## src/rtl/gpio_pkg.sv

```systemverilog
// gpio_pkg: shared constants for the gpio_irq peripheral.
//   - BUS_W              : peripheral bus address/data width
//   - OFF_*              : register offsets decoded on addr_i[4:0]
//   - mode_e             : per-pin 2-bit mode encoding
//   - edge_e             : per-pin 2-bit interrupt edge selection
package gpio_pkg;

   localparam int BUS_W = 32;

   localparam logic [4:0] OFF_MODE = 5'h00;
   localparam logic [4:0] OFF_DATA = 5'h04;
   localparam logic [4:0] OFF_SET  = 5'h08;
   localparam logic [4:0] OFF_CLR  = 5'h0C;
   localparam logic [4:0] OFF_EDGE = 5'h10;
   localparam logic [4:0] OFF_PEND = 5'h14;

   // 2'b11 is reserved and behaves like hi-Z.
   typedef enum logic [1:0] {
      MODE_HIZ = 2'b00,
      MODE_OUT = 2'b01,
      MODE_IN  = 2'b10,
      MODE_RSV = 2'b11
   } mode_e;

   // Bit 0 enables rising, bit 1 enables falling.
   typedef enum logic [1:0] {
      EDGE_NONE = 2'b00,
      EDGE_RISE = 2'b01,
      EDGE_FALL = 2'b10,
      EDGE_BOTH = 2'b11
   } edge_e;

endpackage

```

## src/rtl/gpio_irq_if.sv

```systemverilog
// gpio_irq_if: single-cycle peripheral bus used by gpio_irq.
//   we_i   : write strobe, one cycle per write
//   addr_i : byte address
//   data_i : write data
//   data_o : read data, combinational from addr_i
// Modports: master (bus side), slave (peripheral side).
interface gpio_irq_if;
   import gpio_pkg::*;

   logic             we_i;
   logic [BUS_W-1:0] addr_i;
   logic [BUS_W-1:0] data_i;
   logic [BUS_W-1:0] data_o;

   modport master (output we_i, output addr_i, output data_i, input data_o);
   modport slave  (input we_i, input addr_i, input data_i, output data_o);

endinterface

```

## src/rtl/gpio_sync_edge.sv

```systemverilog
// gpio_sync_edge: per-pin input synchroniser plus edge detector.
//   clk, rst_n : clock, synchronous active-low reset
//   pin_i      : raw asynchronous pin level
//   sync_o     : synchronised level (last flop of the chain)
//   rise_o     : one-cycle pulse on a synchronised 0->1 transition
//   fall_o     : one-cycle pulse on a synchronised 1->0 transition
module gpio_sync_edge #(
   parameter int SYNC_STAGES = 2
) (
   input  logic clk,
   input  logic rst_n,
   input  logic pin_i,
   output logic sync_o,
   output logic rise_o,
   output logic fall_o
);

   logic [SYNC_STAGES-1:0] sync_chain;
   logic                   prev;

   // prev follows sync regardless of pin mode, so a later mode change
   // never sees a stale level and cannot fabricate an edge.
   always_ff @(posedge clk) begin
      if (!rst_n) begin
         sync_chain <= '0;
         prev       <= 1'b0;
      end else begin
         sync_chain <= {sync_chain[SYNC_STAGES-2:0], pin_i};
         prev       <= sync_chain[SYNC_STAGES-1];
      end
   end

   assign sync_o = sync_chain[SYNC_STAGES-1];
   assign rise_o = sync_o & ~prev;
   assign fall_o = ~sync_o & prev;

endmodule

```

## src/rtl/gpio_irq.sv

```systemverilog
// gpio_irq: GPIO controller with per-pin mode, atomic set/clear output
// writes and edge-triggered interrupts collected in a W1C pending register.
//   clk, rst_n : clock, synchronous active-low reset
//   bus        : peripheral bus slave (we_i/addr_i/data_i/data_o)
//   io_pin_i   : raw asynchronous pin levels
//   io_out_o   : output data register
//   io_oe_o    : per-pin output enable (mode == output)
//   irq_o      : OR of all pending bits
module gpio_irq
   import gpio_pkg::*;
#(
   parameter int NUM_IO      = 16,
   parameter int SYNC_STAGES = 2
) (
   input  logic              clk,
   input  logic              rst_n,
   gpio_irq_if.slave         bus,
   input  logic [NUM_IO-1:0] io_pin_i,
   output logic [NUM_IO-1:0] io_out_o,
   output logic [NUM_IO-1:0] io_oe_o,
   output logic              irq_o
);

   logic [2*NUM_IO-1:0] mode_q;
   logic [2*NUM_IO-1:0] edge_q;
   logic [NUM_IO-1:0]   out_q;
   logic [NUM_IO-1:0]   pend_q;

   logic [NUM_IO-1:0]   sync_v;
   logic [NUM_IO-1:0]   rise_v;
   logic [NUM_IO-1:0]   fall_v;
   logic [NUM_IO-1:0]   is_in;
   logic [NUM_IO-1:0]   hit;
   logic [NUM_IO-1:0]   pin_rd;

   logic [4:0]          offset;
   logic                wr_mode, wr_data, wr_set, wr_clr, wr_edge, wr_pend;
   logic [BUS_W-1:0]    rdata;

   // Only the low five address bits are decoded.
   logic                unused_addr;
   assign unused_addr = ^bus.addr_i[BUS_W-1:5];

   assign offset  = bus.addr_i[4:0];
   assign wr_mode = bus.we_i && (offset == OFF_MODE);
   assign wr_data = bus.we_i && (offset == OFF_DATA);
   assign wr_set  = bus.we_i && (offset == OFF_SET);
   assign wr_clr  = bus.we_i && (offset == OFF_CLR);
   assign wr_edge = bus.we_i && (offset == OFF_EDGE);
   assign wr_pend = bus.we_i && (offset == OFF_PEND);

   for (genvar k = 0; k < NUM_IO; k++) begin : g_pin
      gpio_sync_edge #(
         .SYNC_STAGES (SYNC_STAGES)
      ) u_sync_edge (
         .clk    (clk),
         .rst_n  (rst_n),
         .pin_i  (io_pin_i[k]),
         .sync_o (sync_v[k]),
         .rise_o (rise_v[k]),
         .fall_o (fall_v[k])
      );

      assign io_oe_o[k] = (mode_q[2*k +: 2] == MODE_OUT);
      assign is_in[k]   = (mode_q[2*k +: 2] == MODE_IN);

      // Edges on pins not in input mode are dropped, never latched.
      assign hit[k] = is_in[k] & ((edge_q[2*k]   & rise_v[k]) |
                                  (edge_q[2*k+1] & fall_v[k]));

      assign pin_rd[k] = io_oe_o[k] ? out_q[k] : (is_in[k] & sync_v[k]);
   end

   // Register file
   always_ff @(posedge clk) begin
      if (!rst_n) begin
         mode_q <= '0;
         edge_q <= '0;
         out_q  <= '0;
         pend_q <= '0;
      end else begin
         if (wr_mode) mode_q <= bus.data_i[2*NUM_IO-1:0];
         if (wr_edge) edge_q <= bus.data_i[2*NUM_IO-1:0];

         if (wr_data)     out_q <= bus.data_i[NUM_IO-1:0];
         else if (wr_set) out_q <= out_q | bus.data_i[NUM_IO-1:0];
         else if (wr_clr) out_q <= out_q & ~bus.data_i[NUM_IO-1:0];

         // A new edge wins over a simultaneous write-1-to-clear.
         pend_q <= (pend_q & ~({NUM_IO{wr_pend}} & bus.data_i[NUM_IO-1:0])) | hit;
      end
   end

   // Read mux; forced to zero while reset is held.
   always_comb begin
      rdata = '0;
      if (rst_n) begin
         case (offset)
            OFF_MODE: rdata[2*NUM_IO-1:0] = mode_q;
            OFF_DATA: rdata[NUM_IO-1:0]   = pin_rd;
            OFF_EDGE: rdata[2*NUM_IO-1:0] = edge_q;
            OFF_PEND: rdata[NUM_IO-1:0]   = pend_q;
            default:  rdata = '0;
         endcase
      end
   end

   assign bus.data_o = rdata;
   assign io_out_o   = out_q;
   assign irq_o      = |pend_q;

endmodule
```

## src/flat_wrapper.sv

```systemverilog
// flat-port wrapper written by rule: the top's interface ports become plain ports
module gpio_irq_flat import gpio_pkg::*;
#(
   parameter int NUM_IO      = 16,
   parameter int SYNC_STAGES = 2
)
  (clk, rst_n, io_pin_i, io_out_o, io_oe_o, irq_o, bus_we_i, bus_addr_i, bus_data_i, bus_data_o);
  gpio_irq_if bus_i ();
  input  logic clk;
  input  logic rst_n;
  input  logic [NUM_IO-1:0] io_pin_i;
  output logic [NUM_IO-1:0] io_out_o;
  output logic [NUM_IO-1:0] io_oe_o;
  output logic irq_o;
  input wire logic [$bits(bus_i.we_i)-1:0] bus_we_i;
  input wire logic [$bits(bus_i.addr_i)-1:0] bus_addr_i;
  input wire logic [$bits(bus_i.data_i)-1:0] bus_data_i;
  output wire logic [$bits(bus_i.data_o)-1:0] bus_data_o;
  assign bus_i.we_i = bus_we_i;
  assign bus_i.addr_i = bus_addr_i;
  assign bus_i.data_i = bus_data_i;
  assign bus_data_o = bus_i.data_o;
  gpio_irq #(.NUM_IO(NUM_IO), .SYNC_STAGES(SYNC_STAGES)) u_core (.clk(clk), .rst_n(rst_n), .bus(bus_i), .io_pin_i(io_pin_i), .io_out_o(io_out_o), .io_oe_o(io_oe_o), .irq_o(irq_o));
endmodule
```

## config.mk

```make
export PLATFORM = ihp-sg13g2
export DESIGN_NAME = gpio_irq_flat
export DESIGN_NICKNAME = d
export VERILOG_FILES = /design/src/rtl/gpio_pkg.sv /design/src/rtl/gpio_irq_if.sv /design/src/rtl/gpio_sync_edge.sv /design/src/rtl/gpio_irq.sv /design/src/flat_wrapper.sv
export SDC_FILE = /design/constraint.sdc
export NUM_CORES = 1
export LEC_CHECK = 0
export BUFFER_PORTS_ARGS = -buffer_cell sg13g2_buf_4
export CELL_PAD_IN_SITES_DETAIL_PLACEMENT = 2
export CELL_PAD_IN_SITES_GLOBAL_PLACEMENT = 2
export CORE_MARGIN = 24
export CORE_UTILIZATION = 37
export DETAILED_ROUTE_END_ITERATION = 12
export PLACE_DENSITY_LB_ADDON = 0.1
export RECOVER_POWER = 25
export SETUP_SLACK_MARGIN = 0.02
export SLEW_MARGIN = 20
export SYNTH_ARGS = -nofsm -noshare
export SYNTH_HDL_FRONTEND = slang
export SYNTH_SLANG_ARGS = --single-unit
```

## constraint.sdc

```tcl
create_clock -name clk -period 1.2 [get_ports clk]
set_input_delay 0.12 -clock clk [delete_from_list [all_inputs] [get_ports clk]]
set_output_delay 0.12 -clock clk [all_outputs]
set_load 0.02 [all_outputs]
```

Word level (Yosys, flattened, before mapping)
Index checks and enable logic that the tools add are counted.
Widths: inputs -> output; s select.
Operators by class
  reduce and logical (&&, ||, !) cells: 9
  bitwise logic cells: 151
  multiplexer cells: 22
  equal/unequal tests: 37
Operator list (number)
  $and 1x1->1: 96
  $pmux 16 s4: 1
  $and 16x16->16: 3
  $mux 16: 3
  $eq 2x1->1 const B: 16
  $eq 2x2->1 const B: 16
  $mux 32: 1
  $not 1->1: 32
  $not 16->16: 2
  $or 16x16->16: 2
  $pmux 16 s2: 1
  $mux 1: 16
  $or 1x1->1: 16
  $reduce_or 16->1: 1
  $eq 5x4->1 const B: 2
  $eq 5x5->1 const B: 2
  $logic_and 1x1->1: 6
  $eq 5x3->1 const B: 1
  $logic_not 5->1: 1
  $reduce_bool 3->1: 1
Word-level totals
  bits of input ports: 83
  output and inout port bits: 65
  bits in registers: 144
  word-level logic and storage cells: 255

Depth between registers and ports, before layout
Gate-level depths: netlist of run 1.
  depth after elaboration: 6
  depth in mapped cells: 8
  depth with buffers taken out: 4

Hierarchy
From an unflattened synthesis of run 1, not the netlist that was laid out.
Unflattened totals
  cells, all modules: 760
  area, all modules: 13384.2 um^2
Modules (own cells, without submodules)
  gpio_irq: cells an instance 616, times used 1, sequential area each 4702.9 um^2, area each 10074.8 um^2
  gpio_sync_edge: cells an instance 9, times used 16, sequential area each 147.0 um^2, area each 206.8 um^2

Least setup slack after synthesis of run 1
Ideal clock, no wire load.
  kind: input -> output
  from: in bus_addr_i[0]
  to: out bus_data_o[10]
  required time: 1080 ps
  path buffers: 2
  arrival time: 897 ps
  path slack: 183 ps
  stages: 6
  path through: nor2_1 and3_1 buf_1 buf_2 a22oi_1 a21oi_1
On the way
  cells in the longest elaborated chain, start to end: 3
  elaborated cells on any way between the ends: 6
  those cells by class: eq/ne (3); mux (2); reduce/logical (1)
Ends and longest elaborated chain
  start: declaration: line flat_wrapper.sv:16  | input wire logic [$bits(bus_i.addr_i)-1:0] bus_addr_i;
  $eq 5x5->1, or another cell as far along: line gpio_irq.sv:98  | case (offset)
  $pmux 16 s4 (*): line gpio_irq.sv:98
  $mux 32 (*): line gpio_irq.sv:97  | if (rst_n) begin
  end: declaration: line flat_wrapper.sv:18  | output wire logic [$bits(bus_i.data_o)-1:0] bus_data_o;
Every way passes the cells marked *; elsewhere a longest branch is shown, timed or not.

Worst setup path in the final report of run 1
  from: in bus_addr_i[0]
  to: out bus_data_o[7]
The elaborated chain is that of the path after synthesis.

==> results.md, run 1 <==
- The sequential area share after synthesis is 55.0%.
- In this run the number of H-tree levels came out at 5.
- The first global-routing pass estimated 63.3 mm of wire.
- For this block, the via count after detailed routing is 7,573.
- Setup violations remaining at the end of the flow were counted as 21.
- The number of nets in the final layout is 1,330.
- The final weighted congestion in routability-driven placement is 0.538.
- The cell area power density is 669 nW/µm².
- The checks that failed: fanout limit, setup timing.
- The static leakage power is 1020 nW.
- The number of placed I/O pins is 148.
- The internal power summed over all cells is 10.9 mW.
- The clock group share of total power is 45.0%.
- The clock net in this run drives a total of 144 sinks.
- The post-DP HPWL is 29.1 mm.
- TritonCTS built the clock tree.
- The first-pass iteration count of the detailed router is 7.
- The die is 234 µm wide.
- In this run the critical register-to-register path is captured at u_core.pend_q[11].
- The measured slew at the worst slew-check pin is 0.282 ns.
- The maximum operating frequency is 0.713 GHz.
- The mean number of vias per cell is 6.01.
- Dividing the detail-routed wire length by the instance count gives 38.3 µm.
- The finished cells cover 19,900 µm².
- The number of buffers inserted during clock tree synthesis is 49.
- In the global route stage, overall resource usage came out at 10.3%.
- Of the total power, the share spent switching nets is 18.0%.
- The share of the synthesized area in the top cell type is 55.0%.
- The number of max-capacitance violations reported is 0.
- The overall overflow remaining after global route is 0.
- The hold violation count in the final report came to 0.
- Combinational logic is responsible for 5.1% of the overall power.
- The fraction of the cycle the final worst path needs is 117%.
- The number of pins with negative max-slew slack in the final report came to 0.
- Setup repair after global routing could not meet its margin everywhere.
- The number of synthesized register bits is 144.
- Sequential cells account for 50.0% of the total power.
- After layout, the worst setup slack is -0.202 ns.
- In the synthesized netlist the dominant register cell turns out to be sg13g2_dfrbpq_1.
- The kind of critical path is in2out.
- The number of antenna diodes is 0.
- The critical path launch point is bus_addr_i[0].
- The number of stages on the worst hold path is 3.
- Clock-pin slew was measured on the worst setup and hold paths at 0.03 ns.
- The depth of the most critical reg-to-reg path is 12.
- In this run the critical register-to-register path is launched from u_core.mode_q[23].
- In this run the core area contains 48 standard-cell rows.
- The setup check on the worst reg-to-reg path leaves a slack of -0.04 ns.
- The net switching power is 2.39 mW.
- Counting every instance in the synthesized netlist gives 747.
- The worst-case headroom to the max-slew limit is 88.8%.
- Entering global routing, the biggest net connects 17 pins.
- The destination of the critical timing path is bus_data_o[7].
- The cell area after synthesis is 12,800 µm².
- Overall power consumption after layout is estimated at 13.3 mW.
- The run finished, with violations left.
- In this run the deepest clock path goes through 3 buffers.
- The antenna violation net count after detailed routing is 0.
- The clock tree skew after final layout is 0.0150 ns.
- The worst hold path belongs to the class in2reg.
- The post-route netlist has 26.4% of its cells at a drive strength greater than 1.
- The setup TNS after final layout is -2.33 ns.
- The wire length after detailed routing is 48.3 mm.
- From synthesis to final layout, the design area changed by 54.9%.
- Of all nets on the critical path, the largest fanout is 5.
- The cell area after placement is 16,200 µm².
- Before CTS, the worst setup slack after placement is -0.0256 ns.
- By area the synthesized netlist is led by sg13g2_dfrbpq_1 55%, sg13g2_mux2_1 6.8%, sg13g2_a21oi_1 5.7%.
- The category of the worst setup path launch point is an input pin.
- The number of antenna violations at the first check in global routing came to 0.
- The first-iteration detailed-routing DRC count is 472.
- The arrival time at the worst endpoint is 1.28 ns.
- Counting I/O delays and the setup requirement, the final critical path takes 1.40 ns.
- The count of buffers added on input and output ports is 120.
- The later pin in the worst-skew pair is clocked with a latency of 0.39 ns.
- The overall die area is 54,800 µm².
- The average size of a mapped cell is 17.2 µm².
- The CTS root buffer is sg13g2_buf_8.
- The number of global-route vias before repair came to 7,844.
- The floorplan step set the die height to 234 µm.
- The starting density of the core is 38.1%.
- Ranked by instance count, the synthesized netlist is headed by 144 x sg13g2_dfrbpq_1, 80 x sg13g2_a21oi_1, 80 x sg13g2_and2_1.
- The number of tap cells inserted is 0.
- The region available for standard cell placement spans 33,700 µm².
- The count of unresolved DRC violations after routing is 0.
- For this run, the number of Yosys warnings is 1.
- IR analysis of the VDD net gives a maximum drop of 20.3 mV.
- STA classifies the critical path endpoint as a primary output.
- The leading cell type by number of instances after synthesis is sg13g2_dfrbpq_1.
- The distinct cell type count after synthesis is 21.
- The largest area contributor in the synthesized netlist is sg13g2_dfrbpq_1.
- STA puts the critical path data required time at 1.08 ns.
- The number of max-fanout violations in the final report is 1.
-- critical path: stages --
cell and delay, ns:
sg13g2_buf_1 0.10, sg13g2_nor2_1 0.19, sg13g2_and3_1 0.31, sg13g2_buf_1 0.18, sg13g2_a22oi_1 0.16, sg13g2_a21oi_2 0.12, sg13g2_buf_8 0.10
-- cell families after synthesis --
kind of cell	count (synthesis)	synth area share (%)
AND/OR/NAND/NOR	308	21.2
buffers and inverters	70	3.86
other	1	0.0566
flip-flops	144	55.0
multiplexers	48	6.79
AO/OA/AOI/OAI	176	13.1
-- worst min-delay path by stage --
stage                                                     from                                    endpoint  slack [ns]
finish                                                   rst_n                           u_core.edge_q[13]        0.23
global route                                             rst_n   u_core.g_pin[7].u_sync_edge.sync_chain[1]        0.23
CTS                                                      rst_n                           u_core.edge_q[31]        0.04
detailed placement   u_core.g_pin[3].u_sync_edge.sync_chain[0]   u_core.g_pin[3].u_sync_edge.sync_chain[1]        0.26
global placement    u_core.g_pin[11].u_sync_edge.sync_chain[0]  u_core.g_pin[11].u_sync_edge.sync_chain[1]        0.25
floorplan                                          io_pin_i[0]   u_core.g_pin[0].u_sync_edge.sync_chain[0]        0.21
-- cell usage in the layout (no fill, tap or decap), types with 3 or more instances in the layout --
| cell | n |
|---|---|
| sg13g2_a21oi_1 | 56 |
| sg13g2_a21oi_2 | 24 |
| sg13g2_a22oi_1 | 48 |
| sg13g2_and2_1 | 80 |
| sg13g2_buf_1 | 137 |
| sg13g2_buf_16 | 16 |
| sg13g2_buf_2 | 32 |
| sg13g2_buf_4 | 108 |
| sg13g2_buf_8 | 64 |
| sg13g2_dfrbpq_1 | 110 |
| sg13g2_dfrbpq_2 | 34 |
| sg13g2_dlygate4sd3_1 | 50 |
| sg13g2_inv_1 | 33 |
| sg13g2_mux2_1 | 48 |
| sg13g2_nand2_1 | 63 |
| sg13g2_nand3_1 | 34 |
| sg13g2_nand3b_1 | 18 |
| sg13g2_nand4_1 | 3 |
| sg13g2_nor2_1 | 24 |
| sg13g2_nor2_2 | 9 |
| sg13g2_nor2b_1 | 10 |
| sg13g2_nor2b_2 | 40 |
| sg13g2_nor4_2 | 3 |
| sg13g2_o21ai_1 | 48 |
| sg13g2_or2_1 | 17 |
| sg13g2_tiehi | 144 |
-- repair_timing --
item | CTS | global route
setup buffers | 75 | 27
hold endpoints to repair | 65 | 0
endpoints found under the setup margin | 18 | 35
pin swaps | 18 | 26
hold buffers | 50 | 0
resized for setup | 102 | 57
-- metrics by stage --
step           hold slack (ns)  cells  utilization, %
2_1_floorplan            0.211    890               -
6_report                 0.226   1261            59.0
3_5_place_dp             0.255   1058            47.9
3_3_place_gp             0.251   1057            47.9
4_1_cts                 0.0418   1248            58.0
5_1_grt                  0.229   1261            59.0
-- flip-flops by register name, summed over array words and instances, names as in the netlist --
name	count
u_core.g_pin.u_sync_edge.prev	16
u_core.io_out_o	16
u_core.g_pin.u_sync_edge.sync_chain	32
u_core.edge_q	32
u_core.mode_q	32
u_core.pend_q	16
-- area by class of cell --
class / count / area [µm²]
fill: 1935 / 13800
sequential: 144 / 7120
multi-input combinational: 532 / 5610
timing repair buffer: 359 / 4410
clock buffer: 49 / 1500
tie: 144 / 1050
inverter: 17 / 92.5
clock inverter: 16 / 87.1
-- per-layer routing --
layer	vias to the layer above	track usage (%)	wire length [µm]
Metal3	279	15.4	19300
Metal5	-	0	48
Metal1	3561	-	-
Metal4	9	0.335	2340
Metal2	3724	26.9	26700
-- power groups by stage --
stage	Clock [mW]	Sequential (mW)	Combinational [mW]
detailed placement	0	6.69	0.494
global route	6.25	6.65	0.724
global placement	0	6.69	0.478
finish	5.98	6.65	0.673
CTS	5.83	6.65	0.613
floorplan	0	6.68	0.221
Power figures use the tool's default switching activity.
==> inputs of run 2 (changes only) <==
--- a/config.mk
+++ b/config.mk
@@ -9,7 +9,7 @@
 export CELL_PAD_IN_SITES_DETAIL_PLACEMENT = 2
 export CELL_PAD_IN_SITES_GLOBAL_PLACEMENT = 2
 export CORE_MARGIN = 24
-export CORE_UTILIZATION = 37
+export CORE_UTILIZATION = 34
 export DETAILED_ROUTE_END_ITERATION = 12
 export PLACE_DENSITY_LB_ADDON = 0.1
 export RECOVER_POWER = 25
==> run 2 against run 1 <==
  * The run still ends with fanout limit, setup timing unresolved
  * Count of clock-buffer cells in the layout unchanged
  * Critical path depth down 2
  * Cell count up 1.7%
  * Combinational power down 4.6%
  * Sequential power about the same
  * Die area up 7.0%
  * Cell area up 1.2%
  * Worst setup slack better by 0.042 ns
  * Power down 1.4%
==> results.md, run 2 (synthesis results as in run 1) <==
- The number of antenna violations at the first check in global routing is 0 (unchanged).
- The clock insertion delay at the later pin of the skew report is 0.37 ns (-0.02 ns).
- The cell area power density is 652 nW/µm² (-2.5%).
- The checks that failed: fanout limit, setup timing.
- The worst-case headroom to the max-slew limit is 88.9% (+0.16 points).
- The measured slew at the worst slew-check pin is 0.278 ns (-0.00404 ns).
- The overall die area is 58,700 µm² (+7.0%).
- The first-iteration detailed-routing DRC count is 321 (-32%).
- The global routing usage summed across all routing layers was 9.30% (-1.0 points).
- The Metal2 wire length was 24.3 mm (-9.0%).
- The routed length per placed instance came to 32.4 µm (-15%).
- The number of max-capacitance violations reported is 0 (unchanged).
- The count of endpoints failing setup in the final report came to 16 (-24%).
- The static leakage power was 1170 nW (+15%).
- The height of the chip was 242 µm (+3.4%).
- The worst hold slack across all endpoints is 0.123 ns (-0.103 ns).
- The horizontal extent of the die came to 242 µm (+3.4%).
- The mean number of vias per cell is 5.51 (-8.2%).
- The arrival time at the worst endpoint is 1.24 ns (-0.04 ns).
- The overall overflow remaining after global route is 0 (unchanged).
- The register-to-register setup slack came to -0.08 ns (-0.04 ns).
- The largest registers in the layout are u_core.edge_q: 32 flops, u_core.g_pin.u_sync_edge.sync_chain: 32 flops, u_core.mode_q: 32 flops.
- The area growth from synthesis to layout is 56.8%.
- The routed length on Metal3 came to 16.3 mm (-16%).
- The number of inserted filler cells in the final layout is 2,226 (+15%).
- The fraction of the cycle the final worst path needs is 113% (-3.5 points).
- The number of placement rows is 50 (+4.2%).
- The final critical delay including setup and external delays came to 1.36 ns (-0.0415 ns).
- The first-pass iteration count of the detailed router is 5 (-2).
- The class of the tightest hold or removal check is in2reg.
- The worst setup path is of the reg2out kind.
- The peak supply drop came to 17.8 mV (-13%).
- The layout cell share with drive strength beyond 1 is 26.2% (-0.20 points).
- The number of antenna diodes came to 0 (unchanged).
- In the layout the commonest cells are 151 x sg13g2_buf_1, 144 x sg13g2_tiehi, 109 x sg13g2_dfrbpq_1, 100 x sg13g2_buf_4, 80 x sg13g2_and2_1.
- The startpoint of the lowest-slack register-to-register path is u_core.mode_q[31].
- The number of tap cells inserted came to 0 (unchanged).
- The number of nets in the final layout came to 1,351 (+1.6%).
- The capturing point of the worst reg2reg path is u_core.pend_q[15].
- The total number of clock tree sinks is 144 (unchanged).
- The clock slew seen by the registers of the worst setup and hold paths is 0.03 ns (about the same).
- The post-layout worst setup margin is -0.161 ns (+0.0415 ns).
- Leaving out fill and tap cells, the most frequent cell in the layout is sg13g2_buf_1.
- The clock tree from TritonCTS is done.
- The depth of the most critical reg-to-reg path is 14 (+2).
- The hold violation count in the final report is 0 (unchanged).
- The quantity of I/O buffers inserted on ports came to 120 (unchanged).
- The data required time at the worst endpoint is 1.08 ns (about the same).
- The clock tree skew after final layout was 0.00667 ns (-0.00834 ns).
- In this run the clock root is driven by a sg13g2_buf_8.
- The routed via count is 7,069 (-6.7%).
- The launch instance of the worst min-delay path is bus_addr_i[1].
- The length of routed Metal4 wiring came to 1.01 mm (-57%).
- The placeable core region is 36,700 µm² (+8.7%).
- The number of pins with negative max-slew slack in the final report is 0 (unchanged).
- The maximum operating frequency is 0.735 GHz (+3.1%).
- The wire length after detailed routing is 41.6 mm (-14%).
- The maximum number of buffers from clock root to sink is 3 (unchanged).
- The number of max-fanout violations in the final report is 1 (unchanged).
- The starting density of the core is 35.0% (-3.1 points).
- STA classifies the critical path endpoint as a primary output.
- The number of global-route vias before repair came to 7,837 (-0.089%).
- The number of stages on the worst hold path was 5 (+2).
- The post-DP HPWL is 27.8 mm (-4.4%).
- The final weighted congestion in routability-driven placement is 0.514 (-4.4%).
- The category of the worst setup path launch point is a register.
- The run finished, with violations left.
- Setup repair after global routing could not meet its margin everywhere.
- The H-tree depth is 5 (unchanged).
- The number of placed I/O pins is 148 (unchanged).
- The wire length of the first global-routing pass is 61.4 mm (-3.1%).
- The antenna violation net count after detailed routing is 0 (unchanged).
- The count of unresolved DRC violations after routing is 0 (unchanged).
- The number of buffers inserted during clock tree synthesis is 49 (unchanged).
- The largest net degree at the start of global routing was 17 (unchanged).
- For hold timing, the worst endpoint is u_core.mode_q[15].
- The post-placement worst setup slack came to -0.107 ns (-0.0818 ns).
- The largest fanout on the critical path is 4 (-1).
-- run 2: repair_timing --
| item | CTS | global route |
|---|---|---|
| hold endpoints to repair | 66 | 0 |
| hold buffers | 49 | 0 |
| gates resized for setup | 113 | 54 |
| pin swaps | 24 | 30 |
| endpoints found under the setup margin | 17 | 38 |
| setup buffers | 112 | 31 |
-- run 2: report_power, final --
part | internal, mW | total, mW | switching [mW]
logic | 0.315 | 0.642 | 0.327
registers | 6.60 | 6.65 | 0.0408
clock network | 3.99 | 5.83 | 1.84
total | 10.9 | 13.1 | 2.21
-- run 2: final cells by class --
cell class                      instances  area, µm²  area share (%)
Timing Repair Buffer                  380       4660            23.2
Multi-Input combinational cell        532       5600            27.9
Tie cell                              144       1050            5.20
Clock inverter                         16       87.1           0.433
Clock buffer                           49       1500            7.48
Sequential cell                       144       7120            35.4
Inverter                               17       92.5           0.460
-- run 2: per-layer routing --
metal / vias up / track usage [%] / share of wire [%]
Metal1: 3603 / - / -
Metal2: 3356 / 25.1 / 58
Metal3: 108 / 13.1 / 39
Metal4: 2 / 0.260 / 2.4
Metal5: - / 0 / 0.048
-- run 2: worst max path at each step --
stage / startpoint / to / slack [ns]
5_1_grt: u_core.mode_q[27] / bus_data_o[13] / -0.26
4_1_cts: u_core.mode_q[26] / bus_data_o[13] / -0.18
3_5_place_dp: bus_addr_i[3] / bus_data_o[14] / -0.11
3_3_place_gp: bus_addr_i[3] / bus_data_o[14] / -0.12
2_1_floorplan: bus_addr_i[0] / bus_data_o[10] / 0.18
6_report: u_core.mode_q[27] / bus_data_o[13] / -0.16
-- run 2: worst max-delay path, cell delays in order (launching register included) --
cell and delay [ns]:
sg13g2_dfrbpq_2 0.20, sg13g2_nor2b_2 0.13, sg13g2_a22oi_1 0.17, sg13g2_or2_1 0.16, sg13g2_a21oi_2 0.10, sg13g2_buf_8 0.10
-- run 2: metrics by stage --
stage / setup TNS [ns] / util [%] / power, mW / cell area, µm² / instances
after detailed placement: -1.25 / 44.3 / 7.18 / 16200 / 1057
after floorplan: 0 / - / 6.90 / 13900 / 890
after global placement: -1.01 / 44.3 / 7.17 / 16200 / 1057
after global routing: -2.55 / 54.9 / 13.5 / 20100 / 1282
after CTS: -1.15 / 54.4 / 13.1 / 19900 / 1283
final: -1.06 / 54.9 / 13.1 / 20100 / 1282
==> inputs of run 3 (changes only) <==
--- a/config.mk
+++ b/config.mk
@@ -5,6 +5,7 @@
 export SDC_FILE = /design/constraint.sdc
 export NUM_CORES = 1
 export LEC_CHECK = 0
+export ABC_AREA = 1
 export BUFFER_PORTS_ARGS = -buffer_cell sg13g2_buf_4
 export CELL_PAD_IN_SITES_DETAIL_PLACEMENT = 2
 export CELL_PAD_IN_SITES_GLOBAL_PLACEMENT = 2
@@ -12,7 +13,6 @@
 export CORE_UTILIZATION = 34
 export DETAILED_ROUTE_END_ITERATION = 12
 export PLACE_DENSITY_LB_ADDON = 0.1
-export RECOVER_POWER = 25
 export SETUP_SLACK_MARGIN = 0.02
 export SLEW_MARGIN = 20
 export SYNTH_ARGS = -nofsm -noshare
==> run 3 against run 2 <==
  * Maximum frequency is 7.9% higher
  * Global-route usage is 0.65 points lower
  * The flow still finishes with violations (fanout limit, setup timing)
  * Critical endpoint is now irq_o
  * Highest routed layer unchanged
  * Synthesized cell count up 22%
==> results.md, run 3 <==
- The run finished, with violations left.
- The checks that failed: fanout limit, setup timing.
- The distinct cell type count after synthesis is 21 (unchanged).
- The cell area after placement was 17,000 µm² (+4.6%).
- The maximum number of buffers from clock root to sink is 3 (unchanged).
- The H-tree depth was 5 (unchanged).
- The clock tree skew after final layout is 0.00487 ns (-0.00180 ns).
- The cell occurring most often along the worst timing path is sg13g2_buf_2.
- The category of the worst setup path launch point is a register.
- The fraction of the cycle the final worst path needs came to 105% (-8.3 points).
- The critical path is of the reg2out type.
- The first-iteration detailed-routing DRC count came to 332 (+3.4%).
- The most used flip-flop cell after synthesis is sg13g2_dfrbpq_1.
- The final critical delay including setup and external delays is 1.26 ns (-0.0991 ns).
- The largest total area in the synthesized netlist belongs to sg13g2_dfrbpq_1.
- The placeable core region is 39,300 µm² (+7.3%).
- The count of endpoints failing setup in the final report is 9 (-7).
- The post-layout worst setup margin is -0.0617 ns (+0.0991 ns).
- The hold violation count in the final report is 0 (unchanged).
- The data required time at the worst endpoint is 1.08 ns (about the same).
- The instance count after placement with tap cells included came to 1,225 (+16%).
- The final instance area is 20,900 µm² (+3.8%).
- The average size of a mapped cell is 15.0 µm² (-13%).
- The critical path launch point is u_core.pend_q[1].
- In this run the critical register-to-register path is launched from u_core.mode_q[11].
- The slowest stage of the critical path belongs to the cell sg13g2_dfrbpq_2.
- The number of placed I/O pins came to 148 (unchanged).
- The clock slew seen by the registers of the worst setup and hold paths is 0.03 ns (about the same).
- The worst setup path is captured at a primary output.
- The cell area after synthesis was 13,700 µm² (+6.6%).
- The height of the chip is 249 µm (+2.6%).
- The routed length per placed instance came to 28.9 µm (-11%).
- By count the netlist is led by 146 x sg13g2_inv_1, 146 x sg13g2_nand2_1, 144 x sg13g2_dfrbpq_1.
- The length of routed Metal4 wiring came to 555 µm (-45%).
- By area the synthesized netlist is led by sg13g2_dfrbpq_1 52%, sg13g2_nand2_1 7.8%, sg13g2_o21ai_1 6.8%.
- The number of placement rows is 52 (+4.0%).
- The largest fanout on the critical path is 3 (-1).
- The number of nets in the final layout is 1,492 (+10%).
- The register-to-register setup slack is 0.37 ns (+0.45 ns).
- The most common library cell in the layout ignoring fill and taps is sg13g2_tiehi.
- From synthesis to final layout, the design area changed by 52.8%.
- The quantity of I/O buffers inserted on ports was 120 (unchanged).
- The overall die area is 61,800 µm² (+5.2%).
- The number of pins with negative max-slew slack in the final report is 0 (unchanged).
- The post-layout total power is 13.2 mW (+0.34%).
- The clock insertion delay at the later pin of the skew report is 0.37 ns (about the same).
- The antenna violation net count after detailed routing is 0 (unchanged).
- The wire length after detailed routing is 41.2 mm (-1.0%).
- The number of standard cells in the layout, taps in and fillers out is 1,423 (+11%).
- The arrival time at the worst endpoint was 1.14 ns (-0.10 ns).
- The maximum operating frequency was 0.793 GHz (+7.9%).
- The wire length of the first global-routing pass was 60.9 mm (-0.77%).
- The mean number of vias per cell was 5.22 (-5.2%).
- The horizontal extent of the die is 249 µm (+2.6%).
- The number of standard cells after synthesis is 910 (+22%).
- The global routing usage summed across all routing layers came to 8.65% (-0.65 points).
- The post-DP HPWL is 29.2 mm (+4.8%).
- The number of global-route vias before repair is 8,167 (+4.2%).
- The starting density of the core came to 34.7% (-0.26 points).
- The overall overflow remaining after global route is 0 (unchanged).
- In the layout the commonest cells are 144 x sg13g2_tiehi, 134 x sg13g2_inv_1, 125 x sg13g2_buf_1, 113 x sg13g2_buf_4, 108 x sg13g2_nand2_1.
- The first-pass iteration count of the detailed router is 5 (unchanged).
- The number of max-capacitance violations reported was 0 (unchanged).
- Setup repair after global routing could not meet its margin everywhere.
- The measured slew at the worst slew-check pin is 0.253 ns (-0.0252 ns).
- The cell area power density was 630 nW/µm² (-3.4%).
- The depth of the most critical reg-to-reg path was 5 (-9).
- The share of the synthesized area in the top cell type is 51.6% (-3.4 points).
- The number of synthesis warnings was 1 (unchanged).
- The number of buffers inserted during clock tree synthesis came to 49 (unchanged).
- The number of antenna diodes was 0 (unchanged).
- In the final layout, the registers with the most flip-flops are u_core.edge_q: 32 flops, u_core.g_pin.u_sync_edge.sync_chain: 32 flops, u_core.mode_q: 32 flops.
- The number of synthesized register bits was 144 (unchanged).
- The routed length on Metal3 is 16.4 mm (+0.71%).
- The number of max-fanout violations in the final report is 1 (unchanged).
- The routed via count came to 7,435 (+5.2%).
- The static leakage power was 1300 nW (+11%).
- The endpoint identified for the worst register-to-register timing path is u_core.pend_q[5].
- The layout cell share with drive strength beyond 1 is 31.5% (+5.3 points).
- The Metal2 wire length is 24.2 mm (-0.36%).
- The number of antenna violations at the first check in global routing is 0 (unchanged).
- The critical path goes through nor4_2, buf_2, nand4_1, buf_2, buf_4.
- The class of the tightest hold or removal check is in2reg.
- The cell sitting at the root of the clock tree is a sg13g2_buf_8.
- TritonCTS built the clock tree.
- The total number of clock tree sinks is 144 (unchanged).
- The highest cell delay on the worst timing path is 0.19 ns (about the same).
- The final weighted congestion in routability-driven placement is 0.514 (about the same).
- The destination of the critical timing path is irq_o.
- The worst-case headroom to the max-slew limit is 89.9% (+1.0 points).
- The largest net degree at the start of global routing is 17 (unchanged).
- The number of tap cells inserted was 0 (unchanged).
- The count of unresolved DRC violations after routing is 0 (unchanged).
- The sequential area share after synthesis came to 51.6% (-3.4 points).
- The launch instance of the worst min-delay path is rst_n.
- The peak supply drop is 16.3 mV (-8.3%).
- The post-placement worst setup slack is -0.114 ns (-0.00620 ns).
run 3: changes by cell type after synthesis, moves of 48 or more:
cell	before	now
sg13g2_nor2b_1	50	0
sg13g2_mux2_1	48	0
sg13g2_o21ai_1	48	102
sg13g2_and2_1	80	0
sg13g2_nor2_1	33	84
sg13g2_nand2_1	65	146
sg13g2_inv_1	17	146
run 3: what timing repair did:
item | in CTS | in global routing
resized for setup | 155 | 73
hold buffers | 48 | 0
setup buffers | 58 | 47
pin swaps | 44 | 52
setup endpoints to repair | 33 | 36
hold endpoints to repair | 75 | 0
run 3: metrics by stage:
step	hold WS, ns	utilization [%]	TNS (ns)
after floorplan	0.203	-	0
after global placement	0.243	43.1	-1.09
after detailed placement	0.247	43.1	-2.38
after CTS	0.0261	51.7	-0.726
after global routing	0.0355	53.1	-1.69
final	0.0443	53.1	-0.215
run 3: worst min-delay path by stage:
stage / to / slack, ns / cells past startpoint
floorplan: u_core.g_pin[0].u_sync_edge.sync_chain[0] / 0.20 / 2
global placement: u_core.g_pin[3].u_sync_edge.sync_chain[1] / 0.24 / 2
detailed placement: u_core.g_pin[10].u_sync_edge.sync_chain[1] / 0.25 / 2
CTS: u_core.edge_q[28] / 0.03 / 4
global route: u_core.g_pin[14].u_sync_edge.prev / 0.04 / 4
finish: u_core.g_pin[14].u_sync_edge.prev / 0.04 / 4
run 3: kinds of logic after synthesis:
family	synth area share, %
DFF	51.6
and+or+nand+nor	19.8
buffers and inverters	11.5
AOI/OAI and AO/OA	17.0
other	0.0531
run 3: final cells by class:
| cell class | instances | area (µm²) |
|---|---|---|
| flip-flops and latches | 144 | 7150 |
| inverters | 147 | 911 |
| clock inverters | 16 | 87.1 |
| tie cells | 144 | 1050 |
| repair buffers | 358 | 4750 |
| clock buffers | 49 | 1500 |
| fillers | 2450 | 18500 |
| multi-input cells | 565 | 5430 |
run 3: critical path, delay by kind of cell (launching register included):
family        cells  cell delay [ns]
simple gates      2             0.25
buf+inv           3             0.32
flops             1             0.19
run 3: routing by layer:
layer	global-route usage, %	vias to the layer above	part of all wire [%]
Metal5	0	-	0.034
Metal2	22.9	3404	59
Metal1	-	3959	-
Metal4	0	2	1.3
Metal3	12.8	70	40
run 3: report_power, final:
part	internal [mW]	total [mW]	switching (mW)
clock network	3.99	5.81	1.82
registers	6.63	6.68	0.0491
logic	0.309	0.675	0.366
